File: src/rtl/reflet_ram_wide.sv
// Single-port RAM with byte-lane write masks, write-first registered read and a
// one-word-per-cycle clear sweep that runs after every reset.
//
//   state | meaning
//   ------+---------------------------------------------------------------
//   CLEAR | zeroing mem[clr_ptr] each cycle, bus ignored, ready low
//   RUN   | normal accesses accepted, ready high until next reset
module reflet_ram_wide #(
   parameter int wordSize = 16,
   parameter int addrSize = 8,
   parameter int size     = 256
) (
   input  logic                    clk,
   input  logic                    reset,
   input  logic                    enable,
   input  logic [addrSize-1:0]     addr,
   input  logic [wordSize-1:0]     data_in,
   input  logic                    write_en,
   input  logic [wordSize/8-1:0]   byte_mask,
   output logic [wordSize-1:0]     data_out,
   output logic                    ready,
   output logic                    oob
);

   localparam int                  lanes     = wordSize / 8;
   localparam logic [addrSize:0]   size_w    = (addrSize + 1)'(size);
   localparam logic [addrSize-1:0] last_addr = addrSize'(size - 1);

   typedef enum logic {CLEAR, RUN} state_t;

   state_t                state;
   logic [addrSize-1:0]   clr_ptr;
   logic [addrSize-1:0]   wr_addr;
   logic [wordSize-1:0]   wr_data;
   logic [lanes-1:0]      wr_lanes;
   logic [wordSize-1:0]   rd_word;
   logic [wordSize-1:0]   merged;
   logic                  in_range;
   logic                  usable;

   logic [wordSize-1:0]   mem [size];

   // Extra MSB so size == 2**addrSize still compares correctly.
   assign in_range = {1'b0, addr} < size_w;
   assign usable   = enable && in_range;
   assign rd_word  = mem[addr];

   always_comb begin
      merged = rd_word;
      for (int i = 0; i < lanes; i++) begin
         if (byte_mask[i]) merged[8*i +: 8] = data_in[8*i +: 8];
      end
   end

   // Clear sweep and bus writes share the single masked write port.
   always_comb begin
      wr_addr  = clr_ptr;
      wr_data  = '0;
      wr_lanes = '0;
      if (!reset) begin
         if (state == CLEAR) begin
            wr_lanes = '1;
         end else if (usable && write_en) begin
            wr_addr  = addr;
            wr_data  = data_in;
            wr_lanes = byte_mask;
         end
      end
   end

   always_ff @(posedge clk) begin
      for (int i = 0; i < lanes; i++) begin
         if (wr_lanes[i]) mem[wr_addr][8*i +: 8] <= wr_data[8*i +: 8];
      end
   end

   always_ff @(posedge clk) begin
      if (reset) begin
         state    <= CLEAR;
         clr_ptr  <= '0;
         data_out <= '0;
         ready    <= 1'b0;
         oob      <= 1'b0;
      end else begin
         case (state)
            CLEAR: begin
               clr_ptr  <= clr_ptr + 1'b1;
               data_out <= '0;
               oob      <= 1'b0;
               if (clr_ptr == last_addr) begin
                  state <= RUN;
                  ready <= 1'b1;
               end
            end
            RUN: begin
               oob <= enable && !in_range;
               if (!usable)       data_out <= '0;
               else if (write_en) data_out <= merged;
               else               data_out <= rd_word;
            end
            default: state <= CLEAR;
         endcase
      end
   end

endmodule

File: config.mk
export PLATFORM = asap7
export DESIGN_NAME = reflet_ram_wide
export DESIGN_NICKNAME = d
export VERILOG_FILES = /design/src/rtl/reflet_ram_wide.sv
export SDC_FILE = /design/constraint.sdc
export NUM_CORES = 2
export LEC_CHECK = 0
export BUFFER_PORTS_ARGS = -buffer_cell BUFx2_ASAP7_75t_R
export CAP_MARGIN = 20
export CORE_MARGIN = 0.75
export CORE_UTILIZATION = 40
export CORNER = WC
export CTS_BUF_LIST = BUFx4_ASAP7_75t_R BUFx8_ASAP7_75t_R
export DETAILED_ROUTE_END_ITERATION = 7
export PLACE_DENSITY = 0.67
export SLEW_MARGIN = 10
export SYNTH_ARGS = -nofsm -noshare
export SYNTH_HDL_FRONTEND = slang
export SYNTH_SLANG_ARGS = --single-unit
File: constraint.sdc
# times in ps, capacitances in fF
create_clock -name clk -period 1700 [get_ports clk]
set_input_delay 340 -clock clk [delete_from_list [all_inputs] [get_ports clk]]
set_output_delay 340 -clock clk [all_outputs]
set_load 2 [all_outputs]
Word-level counts from Yosys, hierarchy flattened
Memories as Yosys holds them, arrays and structs flattened.
Index checks and enable logic that the tools add are counted.
{"block": "classes", "addsub": 1, "eq_ne": 1, "mux": 20, "bitwise_logic": 1, "n_reduce_logical": 2}
{"cell": "$mux W16", "count": 5}
{"cell": "$mux W8", "count": 5}
{"cell": "$pmux W16 S2", "count": 1}
{"cell": "$add A8 B1 Y8 const B", "count": 1}
{"cell": "$eq A8 B8 Y1 const B", "count": 1}
{"cell": "$mux W1", "count": 6}
{"cell": "$mux W2", "count": 3}
{"cell": "$reduce_and A2 Y1", "count": 1}
{"cell": "$logic_and A1 B1 Y1", "count": 1}
{"cell": "$not A1 Y1", "count": 1}
{"block": "word_totals", "ff_bits": 26, "ramBits": 4096, "output_inout_bits": 18, "wordCells": 30, "mem_count": 1}
{"name": "mem", "words": 256, "word_bits": 16, "rd": 1, "rd_clocked_by_memory_dff": 0, "wr": 1, "line": "41", "rtl": "logic [wordSize-1:0] mem [size];"}

Logic depth before layout (Yosys ltp)
{"block": "depth", "word_depth": 6, "mapped_depth": 15, "mapped_depth_nobuf": 9}

Worst setup path before layout
No wires, ideal clock.
{"block": "synth_path", "path_kind": "input to register", "start": "input enable", "end": "memory mem[101][13]", "setup_time_ps": 28.3, "arrival_ps": 841.8, "setup_slack_ps": 829.9, "stages": 13, "path_buffers": 5, "path_cell_list": "INVx1 > OR4x1 > BUFx6f > BUFx6f > OR3x1 > NAND2x1 > BUFx4f > AND3x1 > BUFx5 > NAND2x1 > BUFx4f > NAND2x1 > OA21x2"}
{"block": "synth_between", "elab_chain_len": 6, "word_cells_on_any_way": 12, "cone_classes": "mux (11); reduce/logical (1)"}
{"item": "from (decl)", "line": "15", "rtl": "input logic enable,"}
{"item": "$logic_and A1 B1 Y1 *", "line": "63", "rtl": "end else if (usable && write_en) begin"}
{"item": "$mux W2", "line": "63"}
{"item": "$mux W2", "line": "61", "rtl": "if (state == CLEAR) begin"}
{"item": "$mux W2", "line": "60", "rtl": "if (!reset) begin"}
{"item": "$mux W1", "line": "73", "rtl": "if (wr_lanes[i]) mem[wr_addr][8*i +: 8] <= wr_data[8*i +: 8];"}
{"item": "$mux W1 (implied by the code)", "line": "73"}
{"item": "to (decl)", "line": "41"}
Mark *: on every way between the ends. The rest lies on a longest branch, timed or not.

Worst setup path in the final report
{"block": "layout_path", "start": "input write_en", "end": "memory mem[51][10]"}
{"block": "layout_between", "elab_chain_len": 6, "word_cells_on_any_way": 12, "cone_classes": "mux (11); reduce/logical (1)"}
{"item": "from (decl)", "line": "18", "rtl": "input logic write_en,"}
{"item": "$logic_and A1 B1 Y1 *", "line": "63"}
{"item": "$mux W2", "line": "63"}
{"item": "$mux W2", "line": "61"}
{"item": "$mux W2", "line": "60"}
{"item": "$mux W1", "line": "73"}
{"item": "$mux W1 (implied by the code)", "line": "73"}
Marks and branches as above.

==> implementation parameters <==
Parameter                              Value

Power
  Switching part of the total power    22.0%
  Share of total power in combinational logic    7.2%
  Static leakage    38900 nW
  Clock share of power    42.3%
  Internal Power    3.53 mW
  Flop pwr share    50.5%
  Worst VDD drop    0.795 mV
  Power per unit of standard cell area    1590 nW/um^2
  Power dissipated by switching net loads    1.01 mW

Clock tree
  Maximum root-to-sink buffer count    4
  CTS root buffer    BUFx8_ASAP7_75t_R
  CTS Hold Buffers Added    0
  Setup Fix Bufs, Post-CTS    0
  CTS clk-pin slew, worst paths    23 ps
  H-tree depth    5
  TritonCTS buffer count    476
  CTS tree    done
  Clock Latency Late Sink    216 ps
  Clock sink total    4122
  Quantity of gates resized following cts    0

Hold path
  Path class of the lowest-slack min-delay path    register to register
  Cells on Worst Hold Path    1

Timing
  Fin Setup TNS    0 ps
  Final Slew Violations    0
  RSZ-0062 raised after global routing    no
  Final critical path time including I/O delays and setup    1153 ps
  Timing-limited maximum frequency    867 MHz
  Final worst path period share    67.8%
  Least-Margin Pin Slew    294 ps
  Hold Violations, Final    0
  Post-Route Skew    20.8 ps
  Tightest slew margin relative to the limit    8.12%
  Setup violations, final    0

Outcome
  Status    finished, final reports clean

Detailed routing
  Post-route M2 wirelength    28.5 mm
  Count of vias placed by the detailed router    200000
  Detailed-route wire length per cell    3.41 um
  Number of DRC markers in iteration 0    5019
  Routed wire length on M3    35.0 mm
  Post-Route WL    75.3 mm
  Remaining DRCs    0
  Vias/cell    9.07
  Detail Route Antenna Nets    0
  M4 wire len    10.1 mm
  Count of TritonRoute iterations in the first routing pass    6

Global route
  Aggregate global routing overflow    0
  Global routing M4 resource utilization    3.48%
  Maximum number of pins on one net before global-route repair    90
  Routing usage on M3    22.9%
  Global-route usage over all layers    11.7%
  Global routing's busiest layer    M2
  M2 routing resource usage after global routing    28.9%
  Number of global-route vias before repair    166000
  Global-route wire length before repair    107 mm

Placement
  I/O Buffers    46
  Cells after DPL    21200
  Global placer's final weighted congestion    0.588
  Total half-perimeter wirelength after legalization and detailed placement    45.0 mm

Run
  Number of maximum-capacitance violations    0

Critical path
  CP delay by family, top    buffers and inverters
  Number of buffers and inverters on the critical path    4
  Data required time at the worst endpoint    1900 ps
  CP max stage delay    164 ps
  CP endpoint kind    register
  Start-to-end type of the worst setup path    input pin to register
  Type of origin of the critical path    input pin
  Worst R2R Path Depth    9
  Largest fanout on the critical path    36
  Cell breakdown of the critical path    BUFx2 -> BUFx2 -> AND2x2 -> AO21x1 -> AND2x2 -> BUFx3 -> BUFx3 -> AND3x1 -> NOR2x1 -> AO21x1
  Cell count along the critical path    10
  Library cell contributing the largest single delay on the critical path    AND3x1_ASAP7_75t_R
  Arrival time at the worst endpoint    1353 ps

Synth
  Leading post-synthesis cells by cell area    DFFHQNx1_ASAP7_75t_R 42%, NAND2x1_ASAP7_75t_R 14%, OA21x2_ASAP7_75t_R 11%, AO21x1_ASAP7_75t_R 5.8%, OA211x2_ASAP7_75t_R 5.6%
  Post-synthesis sequential element count    4122
  Netlist cell types    43
  Library cell occupying the most area in the post-synthesis netlist    DFFHQNx1_ASAP7_75t_R
  Fraction of synthesized cell area taken by the top area cell type    42.3%
  Async S/R FF share, synth    0%
  Post-synthesis net count    21900
  Mapped cell area    2840 um^2
  Syn Inst Count    21900
  Dominant synthesized flop cell    DFFHQNx1_ASAP7_75t_R
  YS warnings    1
  Sequential share of the synthesized area    42.3%
  Average size of a mapped cell    0.130 um^2

Die
  Row Count    311
  Starting density of the core    40.2%
  Die area    7360 um^2
  Number of top-level design ports    48
  Die outline width    85.8 um
  Floorplan Core Area    7070 um^2
  Chip Height    85.8 um

Final layout
  Growth of design area from synthesis to finish    1.27%
  Final Net Count    20600
  Number of diodes    0
  Number of cells in the finished layout apart from fillers    22100
  Fin util    40.7%
  Share of layout cells above drive strength 1    32.9%
## cells in the final DEF, fill, tap and decap left out, types with 42 or more instances in the layout
cell                  instances
AND3x1_ASAP7_75t_R          968
BUFx3_ASAP7_75t_R            77
BUFx6f_ASAP7_75t_R           60
AO33x2_ASAP7_75t_R           67
INVx1_ASAP7_75t_R          1068
OAI21x1_ASAP7_75t_R         186
BUFx4_ASAP7_75t_R           161
BUFx8_ASAP7_75t_R           635
NAND2x2_ASAP7_75t_R          69
NOR2x1_ASAP7_75t_R          358
OA33x2_ASAP7_75t_R          103
AO21x1_ASAP7_75t_R         1886
OR4x1_ASAP7_75t_R           243
OA21x2_ASAP7_75t_R         2926
DFFHQNx1_ASAP7_75t_R       4122
OR3x1_ASAP7_75t_R            77
BUFx5_ASAP7_75t_R           135
BUFx2_ASAP7_75t_R           155
AO221x1_ASAP7_75t_R          87
OA211x2_ASAP7_75t_R        1357
AND2x2_ASAP7_75t_R          447
AND4x1_ASAP7_75t_R          189
NAND2x1_ASAP7_75t_R        4430
AOI21x1_ASAP7_75t_R          42
AO32x1_ASAP7_75t_R           47
AOI211x1_ASAP7_75t_R        340
OR2x2_ASAP7_75t_R           601
## power by group through the flow
stage	Combinational [mW]	Clock, mW	Sequential [mW]
final	0.331	1.93	2.31
after floorplan	0.269	0	2.38
after detailed placement	0.326	0	2.39
after global placement	0.325	0	2.39
after global routing	0.339	2.02	2.31
after CTS	0.326	1.93	2.31
## routing by layer
layer | part of all wire, % | up-vias
M6 | 0.088 | 2
M7 | 0.020 | -
M2 | 38 | 113000
M4 | 13 | 1229
M3 | 47 | 13900
M5 | 2.2 | 36
M1 | - | 71700
## per-stage QoR
stage | hold slack (ps) | power [mW] | instance area, um^2 | worst slack [ps]
final | 76.8 | 4.58 | 2880 | 547
after detailed placement | 77.2 | 2.71 | 2740 | 374
after floorplan | 74.3 | 2.65 | 2840 | 830
after global routing | 79.3 | 4.66 | 2880 | 593
after global placement | 76.6 | 2.71 | 2740 | 381
after CTS | 77.4 | 4.57 | 2880 | 625
## flip-flops by register name, indices dropped and copies added (netlist names)
register and count:
clr_ptr 8, ready 1, data_out 16, state 1, mem 4096
## worst paths after layout
kind | endpoint | start | slack [ps]
worst min-delay path | mem[1][4] | mem[1][4] | 77
worst max register to register | mem[159][6] | state | 714
worst min register to register | mem[1][4] | mem[1][4] | 77
worst max-delay path | mem[51][10] | write_en | 547
## layout make-up
class	count	area [um^2]
clock inverter	54	5.32
tap	1091	31.8
clock buffer	791	127
fill	32300	4200
inverter	1076	47.5
sequential	4122	1200
timing repair buffer	437	44.6
multi-input combinational	14500	1420
tie	1	0.0437
## synth_stat cells (6+ instances only)
cell type and n:
BUFx6f_ASAP7_75t_R 32, BUFx12f_ASAP7_75t_R 7, BUFx3_ASAP7_75t_R 492, AO221x1_ASAP7_75t_R 87, AO32x1_ASAP7_75t_R 47, OA221x2_ASAP7_75t_R 24
INVx1_ASAP7_75t_R 1073, AO21x1_ASAP7_75t_R 1886, OR4x1_ASAP7_75t_R 243, AND3x1_ASAP7_75t_R 968, OR3x1_ASAP7_75t_R 77, OA21x2_ASAP7_75t_R 2926
AND2x4_ASAP7_75t_R 9, AND2x2_ASAP7_75t_R 447, AOI221x1_ASAP7_75t_R 7, OA33x2_ASAP7_75t_R 103, OR2x2_ASAP7_75t_R 601, NOR2x1_ASAP7_75t_R 358
BUFx2_ASAP7_75t_R 1629, AOI21x1_ASAP7_75t_R 42, AO22x1_ASAP7_75t_R 6, BUFx4f_ASAP7_75t_R 33, AO33x2_ASAP7_75t_R 67, DFFHQNx1_ASAP7_75t_R 4122
OAI21x1_ASAP7_75t_R 186, NAND2x2_ASAP7_75t_R 69, OA211x2_ASAP7_75t_R 1357, AND4x1_ASAP7_75t_R 189, NAND2x1_ASAP7_75t_R 4430, AOI211x1_ASAP7_75t_R 340
## logic make-up after synthesis
logic type,after synthesis,synth area share (%)
AOI/OAI and AO/OA,7086,26.8
other,1,0.00154
DFF,4122,42.3
and+or+nand+nor,7401,23.2
buffers and inverters,3273,7.73
xor gates and xnor gates,2,0.0113
(Power assumes the default switching activity.)
